$ cat config.mk
export PLATFORM = ihp-sg13g2
export DESIGN_NAME = alu_share_ctrl
export DESIGN_NICKNAME = d
export VERILOG_FILES = /design/src/rtl/alu_share_ctrl.sv
export SDC_FILE = /design/constraint.sdc
export NUM_CORES = 1
export LEC_CHECK = 0
export ABC_AREA = 0
export BUFFER_PORTS_ARGS = -buffer_cell sg13g2_buf_2
export CORE_MARGIN = 20
export CORE_UTILIZATION = 43
export CTS_CLUSTER_SIZE = 7
export DETAILED_ROUTE_END_ITERATION = 8
export GPL_ROUTABILITY_DRIVEN = 0
export PLACE_DENSITY = 0.86
export SETUP_SLACK_MARGIN = 0.5
export SLEW_MARGIN = 20
export SYNTH_ARGS = -nofsm -noshare
export SYNTH_HDL_FRONTEND = slang
export SYNTH_SLANG_ARGS = --single-unit
$ cat constraint.sdc
create_clock -name clock -period 1.2 [get_ports clock]
set_clock_uncertainty 0.05 [all_clocks]
set_input_delay 0.06 -clock clock [delete_from_list [all_inputs] [get_ports clock]]
set_output_delay 0.06 -clock clock [all_outputs]
set_load 0.005 [all_outputs]
$ cat src/rtl/alu_share_ctrl.sv
// Two-requester arbiter in front of one shared combinational ALU: latch winner's operands,
// hold them EXEC_CYCLES cycles, then register the result as a response held until accepted.
// Optional build macro: ALU_ARB_FIXED_PRIO_EN (req0 always wins a tie).
module alu_share_ctrl #(
    parameter int unsigned WIDTH       = 32,
    parameter int unsigned EXEC_CYCLES = 1
) (
    input  logic             clock,
    input  logic             reset,
    input  logic             req0,
    input  logic             req1,
    input  logic [WIDTH-1:0] a0,
    input  logic [WIDTH-1:0] a1,
    input  logic [WIDTH-1:0] b0,
    input  logic [WIDTH-1:0] b1,
    input  logic [3:0]       aluc0,
    input  logic [3:0]       aluc1,
    output logic             gnt0,
    output logic             gnt1,
    output logic [WIDTH-1:0] alu_a,
    output logic [WIDTH-1:0] alu_b,
    output logic [3:0]       alu_aluc,
    input  logic [WIDTH-1:0] alu_s,
    input  logic             alu_z,
    input  logic             alu_pos,
    output logic             rsp_valid,
    input  logic             rsp_ready,
    output logic             rsp_id,
    output logic [WIDTH-1:0] rsp_s,
    output logic             rsp_z,
    output logic             rsp_pos,
    output logic             busy
);

    localparam logic [3:0] CNT_INIT = 4'(EXEC_CYCLES - 1);

    typedef enum logic [1:0] {
        S_IDLE,
        S_EXEC,
        S_RESP
    } state_t;

    state_t           state_q, state_d;
    logic [3:0]       cnt_q, cnt_d;
    logic [WIDTH-1:0] op_a_q, op_a_d;
    logic [WIDTH-1:0] op_b_q, op_b_d;
    logic [3:0]       op_aluc_q, op_aluc_d;
    logic             id_next_q, id_next_d;
    logic             last_q, last_d;
    logic [WIDTH-1:0] rsp_s_q, rsp_s_d;
    logic             rsp_z_q, rsp_z_d;
    logic             rsp_pos_q, rsp_pos_d;
    logic             rsp_id_q, rsp_id_d;
    logic             rsp_valid_q, rsp_valid_d;

    logic             win_valid;
    logic             win_id;

    // Winner selection; only meaningful while idle, grants are masked by state below.
    always_comb begin
        win_valid = req0 | req1;
        win_id    = 1'b0;
        if (req0 && req1) begin
`ifdef ALU_ARB_FIXED_PRIO_EN
            win_id = 1'b0;
`else
            win_id = ~last_q;
`endif
        end else begin
            win_id = req1;
        end
    end

    always_comb begin
        gnt0 = 1'b0;
        gnt1 = 1'b0;
        if (state_q == S_IDLE && win_valid) begin
            gnt0 = ~win_id;
            gnt1 = win_id;
        end
    end

    always_comb begin
        state_d     = state_q;
        cnt_d       = cnt_q;
        op_a_d      = op_a_q;
        op_b_d      = op_b_q;
        op_aluc_d   = op_aluc_q;
        id_next_d   = id_next_q;
        last_d      = last_q;
        rsp_s_d     = rsp_s_q;
        rsp_z_d     = rsp_z_q;
        rsp_pos_d   = rsp_pos_q;
        rsp_id_d    = rsp_id_q;
        rsp_valid_d = rsp_valid_q;

        case (state_q)
            S_IDLE: begin
                if (win_valid) begin
                    op_a_d    = win_id ? a1 : a0;
                    op_b_d    = win_id ? b1 : b0;
                    op_aluc_d = win_id ? aluc1 : aluc0;
                    id_next_d = win_id;
                    last_d    = win_id;
                    cnt_d     = CNT_INIT;
                    state_d   = S_EXEC;
                end
            end
            S_EXEC: begin
                if (cnt_q != 4'd0) begin
                    cnt_d = cnt_q - 4'd1;
                end else begin
                    rsp_s_d     = alu_s;
                    rsp_z_d     = alu_z;
                    rsp_pos_d   = alu_pos;
                    rsp_id_d    = id_next_q;
                    rsp_valid_d = 1'b1;
                    state_d     = S_RESP;
                end
            end
            S_RESP: begin
                if (rsp_ready) begin
                    rsp_valid_d = 1'b0;
                    state_d     = S_IDLE;
                end
            end
            default: begin
                state_d = S_IDLE;
            end
        endcase
    end

    always_ff @(posedge clock) begin
        if (reset) begin
            state_q     <= S_IDLE;
            cnt_q       <= '0;
            op_a_q      <= '0;
            op_b_q      <= '0;
            op_aluc_q   <= '0;
            id_next_q   <= 1'b0;
            last_q      <= 1'b1;
            rsp_s_q     <= '0;
            rsp_z_q     <= 1'b0;
            rsp_pos_q   <= 1'b0;
            rsp_id_q    <= 1'b0;
            rsp_valid_q <= 1'b0;
        end else begin
            state_q     <= state_d;
            cnt_q       <= cnt_d;
            op_a_q      <= op_a_d;
            op_b_q      <= op_b_d;
            op_aluc_q   <= op_aluc_d;
            id_next_q   <= id_next_d;
            last_q      <= last_d;
            rsp_s_q     <= rsp_s_d;
            rsp_z_q     <= rsp_z_d;
            rsp_pos_q   <= rsp_pos_d;
            rsp_id_q    <= rsp_id_d;
            rsp_valid_q <= rsp_valid_d;
        end
    end

    // ALU inputs come straight from the op registers so they never toggle outside a grant.
    assign alu_a     = op_a_q;
    assign alu_b     = op_b_q;
    assign alu_aluc  = op_aluc_q;
    assign rsp_s     = rsp_s_q;
    assign rsp_z     = rsp_z_q;
    assign rsp_pos   = rsp_pos_q;
    assign rsp_id    = rsp_id_q;
    assign rsp_valid = rsp_valid_q;
    assign busy      = (state_q != S_IDLE);

endmodule
==> results.md, run 1 <==
* Setup TNS at -1120 ps
* Cell mode on critical path: buf_1
* GRT Overall Usage at 14.8%
* Layout Area Growth over Synthesis at 123%
* Yosys warns at 1
* DP HPWL at 21,500 µm
* WS Path Type: flop to flop
* Vias in the first global route at 6,625
* Mapped Area at 9240 µm²
* Die area at 34,800 µm²
* Sequential cell area at 5650 µm²
* Fill count at 161
* Worst-Skew Late Latency at 300 ps
* Sequential area share after synthesis at 59.4%
* Initial Util at 43.9%
* Chip width at 187 µm
* Worst VDD drop at 12.6 mV
* Max-Cap Viols at 0
* Drt pass-1 iters at 5
* Num ports at 282
* Post-synth top area cell: dfrbpq_1
* DRT iter0 DRCs at 1,402
* Reg-to-Reg Start: state_q[1]
* First-pass GRT wire length at 55,300 µm
* Metal3 routed WL at 19,300 µm
* Port Buffers at 281
* Well tap count at 0
* Post-place setup slack at 41.2 ps
* Grt total ovfl at 0
* Core Box Area at 21,000 µm²
* CP Data Required Time at 1320 ps
* Yosys cell types at 23
* Worst Path Arrival at 1500 ps
* Leak pwr at 0.385 µW
* Fmax at 0.727 GHz
* FF-to-FF setup slack at -180 ps
* Kind of start point of the critical path: flop
* Reg2Reg Depth at 12
* # setup viols final at 25
* Slew @ Worst Pin at 283 ps
* Post-route ant nets at 0
* Final min period at 1380 ps
* Post-route cell area at 20,600 µm²
* Buf/Inv on CP at 8
* Routed Metal4 length at 9830 µm
* Period utilisation layout at 115%
* Status: finished with violations
* Final core area utilization at 98.1%
* Hold Path Origin: reset
* RSZ-0062 raised after global routing: true
* CTS sink cnt at 112
* Crit path launch: state_q[1]
* Drc violations at 0
* WL Metal2 at 25,800 µm
* Number of nets in the layout at 1,417
* Crit-path max cell delay at 200 ps
* Max FO, Critical Path at 4
* Top Family by Delay on Critical Path: buffers and inverters
* Power density over the cells at 594 nW/µm²
* Vias per cell at 6.69
* CTS tree: done
* Max-fanout violation count at 1
* Setup ws final at -176 ps
* Routed vias at 8,397
* Die Y at 187 µm
* CTS Buf Count at 17
* Clock root cell: buf_8
* Synth top area cells: dfrbpq_1, nand2_1, a22oi_1
* Hold EP: rsp_valid
* Antenna violations before repair at 0
* Placed Area at 13,000 µm²
* Share of cells above drive strength 1 at 48.5%
* Area occupied by multi-input gates at 3670 µm²
* Final Max Slew Viols at 0
* Min Hold Slack at 46.7 ps
* Number of synthesized register bits at 112
* Clk slew on worst S/H paths at 30 ps
* Area share of the leading cell type in the synthesized netlist at 59.4%
* FP Rows at 38
* Wire per inst at 43.9 µm
* CTS Buffer Depth at 2
* Relative slew slack at 88.7%
* Failing checks: max-fanout violations, negative setup slack
* Antenna diodes at 0
* Slowest CP cell: dfrbpq_2
* Tightest Hold Check Type: input pin to flop
* Crit path capture type: flop
* Cells after Synth at 510
* Htree depth at 4
* Final Hold Vio Count at 0
* Largest net degree at the start of global routing at 17
* Final Routed Wirelength at 55,100 µm
* Worst path cell trace: nor2_2 > buf_1 > buf_1 > buf_1 > buf_1 > buf_1 > inv_2 > buf_1 > buf_2 > nor2_2 > nor2_2 > nor2_1
* Syn Area/Cell at 18.1 µm²
* WHS Path Cells at 3
* Reg2Reg Capture Point: state_q[0]
-- synthesized netlist by cell type, drive strengths merged --
master    n
buf      44
nor2b     2
or2       1
nor4      3
tiehi     1
nand4     1
a22oi    69
nand2   139
a21oi   110
nand3     2
o21ai     3
and3      2
nor2      9
inv       5
mux2      1
nand2b    6
dfrbpq  112
-- layout make-up --
type                    count  area share [%]
multi-input cells         348            17.8
inverters                   5           0.141
clock buffers              32            4.16
repair buffers            646            46.6
flip-flops and latches    112            27.4
tie cells                 112            3.94
-- repair_timing --
item / CTS / global route
cloned: 0 / 0
hold buffers: 172 / 0
resized for setup: 137 / 251
endpoints found under the setup margin: 129 / 219
endpoints found under the hold margin: 104 / 0
pin swaps: 63 / 85
setup buffers: 34 / 84
-- kinds of logic after synthesis --
kind of cell           synth area share (%)
AO/OA/AOI/OAI                          21.0
other                                0.0786
AND/OR/NAND/NOR                        14.8
flip-flops                             59.4
buffers and inverters                  4.52
multiplexers                          0.196
-- worst register-to-register path, stage delays in order (launching register included) --
cell	delay (ps)
dfrbpq_2	200
nor2_2	120
buf_1	110
buf_1	90
buf_1	90
buf_1	100
buf_1	90
inv_2	50
buf_1	70
buf_2	80
nor2_2	90
nor2_2	40
nor2_1	60
-- report_power, final --
group	internal [µW]	switching, µW
Sequential	5500	180
Clock	2140	1300
Combinational	1850	1270
-- state kept, by name, indices dropped and copies added (netlist names) --
name / cells
alu_b: 32
rsp_pos: 1
alu_a: 32
rsp_s: 32
state_q: 2
cnt_q: 4
last_q: 1
alu_aluc: 4
rsp_id: 1
id_next_q: 1
rsp_valid: 1
rsp_z: 1
-- routing by layer --
metal / up-vias / part of all wire [%] / global-route usage (%)
Metal2: 4152 / 47 / 39.9
Metal5: - / 0.37 / 0
Metal1: 3244 / - / -
Metal4: 32 / 18 / 3.09
Metal3: 969 / 35 / 18.9
-- cell usage in the layout (no fill, tap or decap), types with 3 or more instances in the layout --
master and count:
nand2_2 68, inv_1 4, buf_8 87, buf_16 56, nand2_1 71, buf_4 3, a22oi_1 69, buf_1 127
dlygate4sd3_1 172, nor2_1 4, buf_2 233, nand2b_1 5, dfrbpq_1 23, a21oi_2 61, a21oi_1 49, nor2_2 5
tiehi 112, dfrbpq_2 89, o21ai_1 3
-- worst max path at each step --
stage                  endpoint  slack [ps]  cells past startpoint
finish               state_q[0]        -180                     12
global route         state_q[0]        -170                     12
CTS                        busy          80                      8
detailed placement     alu_b[8]          40                      6
global placement    alu_aluc[1]         110                      5
floorplan             rsp_s[10]         100                      5
-- stage by stage --
stage	std cells	power [µW]
after floorplan	621	6320
after global placement	933	6790
after detailed placement	933	6820
after CTS	1171	10800
after global routing	1255	12400
final	1255	12200
No activity file was read; power rests on OpenSTA's default activity.
==> run 2: changes to the inputs <==
- clock period: 1.2 -> 1.25 ns (I/O delays scaled with it)
==> results.md, run 2 (synthesis results as in run 1) <==
* Most frequent cells in the layout: buf_2, dlygate4sd3_1, tiehi, dfrbpq_1, nand2_2
* CP Data Required Time at 1340 ps
* Slowest CP cell: and3_2
* Number of nets in the layout at 1,346
* Worst path cell trace: nor2_2 > and3_2 > buf_8 > buf_16 > buf_8 > a22oi_1 > a21oi_1
* Cells after DPL at 932
* FP Rows at 38
* Drc violations at 0
* Fmax at 0.818 GHz
* Kind of start point of the critical path: flop
* Clk slew on worst S/H paths at 30 ps
* Largest net degree at the start of global routing at 17
* Tightest Hold Check Type: input pin to flop
* Num ports at 282
* Crit path capture type: flop
* Final min period at 1220 ps
* Global routing's busiest layer: Metal2
* Max FO, Critical Path at 8
* Slew @ Worst Pin at 272 ps
* Most common cell after layout, fill and taps aside: buf_2
* Die Y at 187 µm
* Final Hold Vio Count at 0
* Final core area utilization at 88.5%
* Initial Util at 43.9%
* Min Hold Slack at 51.9 ps
* GRT Overall Usage at 14.2%
* Grt total ovfl at 0
* First-pass GRT wire length at 53,600 µm
* Die area at 34,800 µm²
* Htree depth at 4
* WS Path Type: flop to flop
* Port Buffers at 281
* Max-Cap Viols at 0
* Sequential cell area at 5510 µm²
* Vias per cell at 6.21
* CTS Buffer Depth at 2
* Max-fanout violation count at 1
* Cell mode on critical path: buf_8
* Worst-Skew Late Latency at 300 ps
* Wire per inst at 37.5 µm
* Metal3 Use GR at 18.3%
* Antenna violations before repair at 0
* Placed Area at 12,900 µm²
* Worst Path Arrival at 1310 ps
* Vias in the first global route at 6,586
* Antenna diodes at 0
* Worst VDD drop at 12.5 mV
* Routed vias at 7,351
* Final Max Slew Viols at 0
* GR Util Metal4 at 2.87%
* Clock root cell: buf_8
* Period utilisation layout at 97.8%
* Post-route ant nets at 0
* CTS sink cnt at 112
* RSZ-0062 raised after global routing: true
* Area occupied by multi-input gates at 3740 µm²
* Share of cells above drive strength 1 at 46.0%
* Final Routed Wirelength at 44,400 µm
* Post-route cell area at 18,600 µm²
* Grt Metal2 use at 38.5%
* Fin cells at 1,184
* Chip width at 187 µm
* Layout Area Growth over Synthesis at 102%
* DRT iter0 DRCs at 867
* Relative slew slack at 89.1%
* CTS Buf Count at 17
* Failing checks: max-fanout violations
* # setup viols final at 0
* Fill count at 530
* Drt pass-1 iters at 5
* Well tap count at 0
* Power density over the cells at 585 nW/µm²
* DP HPWL at 21,300 µm
* Status: finished with violations
* Crit-path max cell delay at 220 ps
* Top Family by Delay on Critical Path: simple AND/OR/NAND/NOR gates
* Buf/Inv on CP at 3
* Leak pwr at 0.406 µW
* CTS tree: done
* Core Box Area at 21,000 µm²
-- run 2: cell count changes in the layout (fill, tap and decap cells not counted), sizes merged --
cell,delta
buf,-71
-- run 2: per-layer routing --
metal / routed length (µm) / share of wire (%)
Metal2: 22400 / 50
Metal3: 15900 / 36
Metal4: 6010 / 14
Metal5: 71 / 0.16
-- run 2: power by group --
| group | switching (µW) | total (µW) | internal (µW) |
|---|---|---|---|
| clock network | 1160 | 3220 | 2050 |
| logic | 1010 | 2320 | 1310 |
| registers | 131 | 5360 | 5230 |
| total | 2310 | 10900 | 8590 |
-- run 2: path summary, 6_finish.rpt --
path | cells past startpoint | from | slack [ps] | end
worst min register to register | 2 | rsp_id | 250 | rsp_id
worst max register to register | 7 | state_q[1] | 30 | alu_b[5]
worst max-delay path | 7 | state_q[1] | 30 | alu_b[5]
worst min-delay path | 3 | reset | 50 | alu_a[13]
-- run 2: final cells by class --
| class | count | area share (%) |
|---|---|---|
| Tie cell | 112 | 4.37 |
| Sequential cell | 112 | 29.6 |
| Timing Repair Buffer | 575 | 41.2 |
| Clock buffer | 32 | 4.61 |
| Inverter | 5 | 0.175 |
| Multi-Input combinational cell | 348 | 20.1 |
-- run 2: through the flow --
step | setup slack (ps) | power, µW | TNS [ps]
2_1_floorplan | 147 | 6070 | 0
3_3_place_gp | 140 | 6490 | 0
3_5_place_dp | 3.55 | 6520 | 0
4_1_cts | 149 | 10300 | 0
5_1_grt | -30.8 | 11100 | -30.8
6_report | 27.6 | 10900 | 0
-- run 2: repair_timing --
item	in CTS	in global routing
setup buffers	33	15
resized for setup	125	119
pin swaps	54	66
hold buffers	172	0
setup endpoints to repair	114	122
endpoints found under the hold margin	104	0
-- run 2: worst register-to-register path, stage by stage, from the launching register on --
cell      delay, ps
dfrbpq_2        200
nor2_2          100
and3_2          220
buf_8           120
buf_16           80
buf_8            80
a22oi_1          70
a21oi_1         140
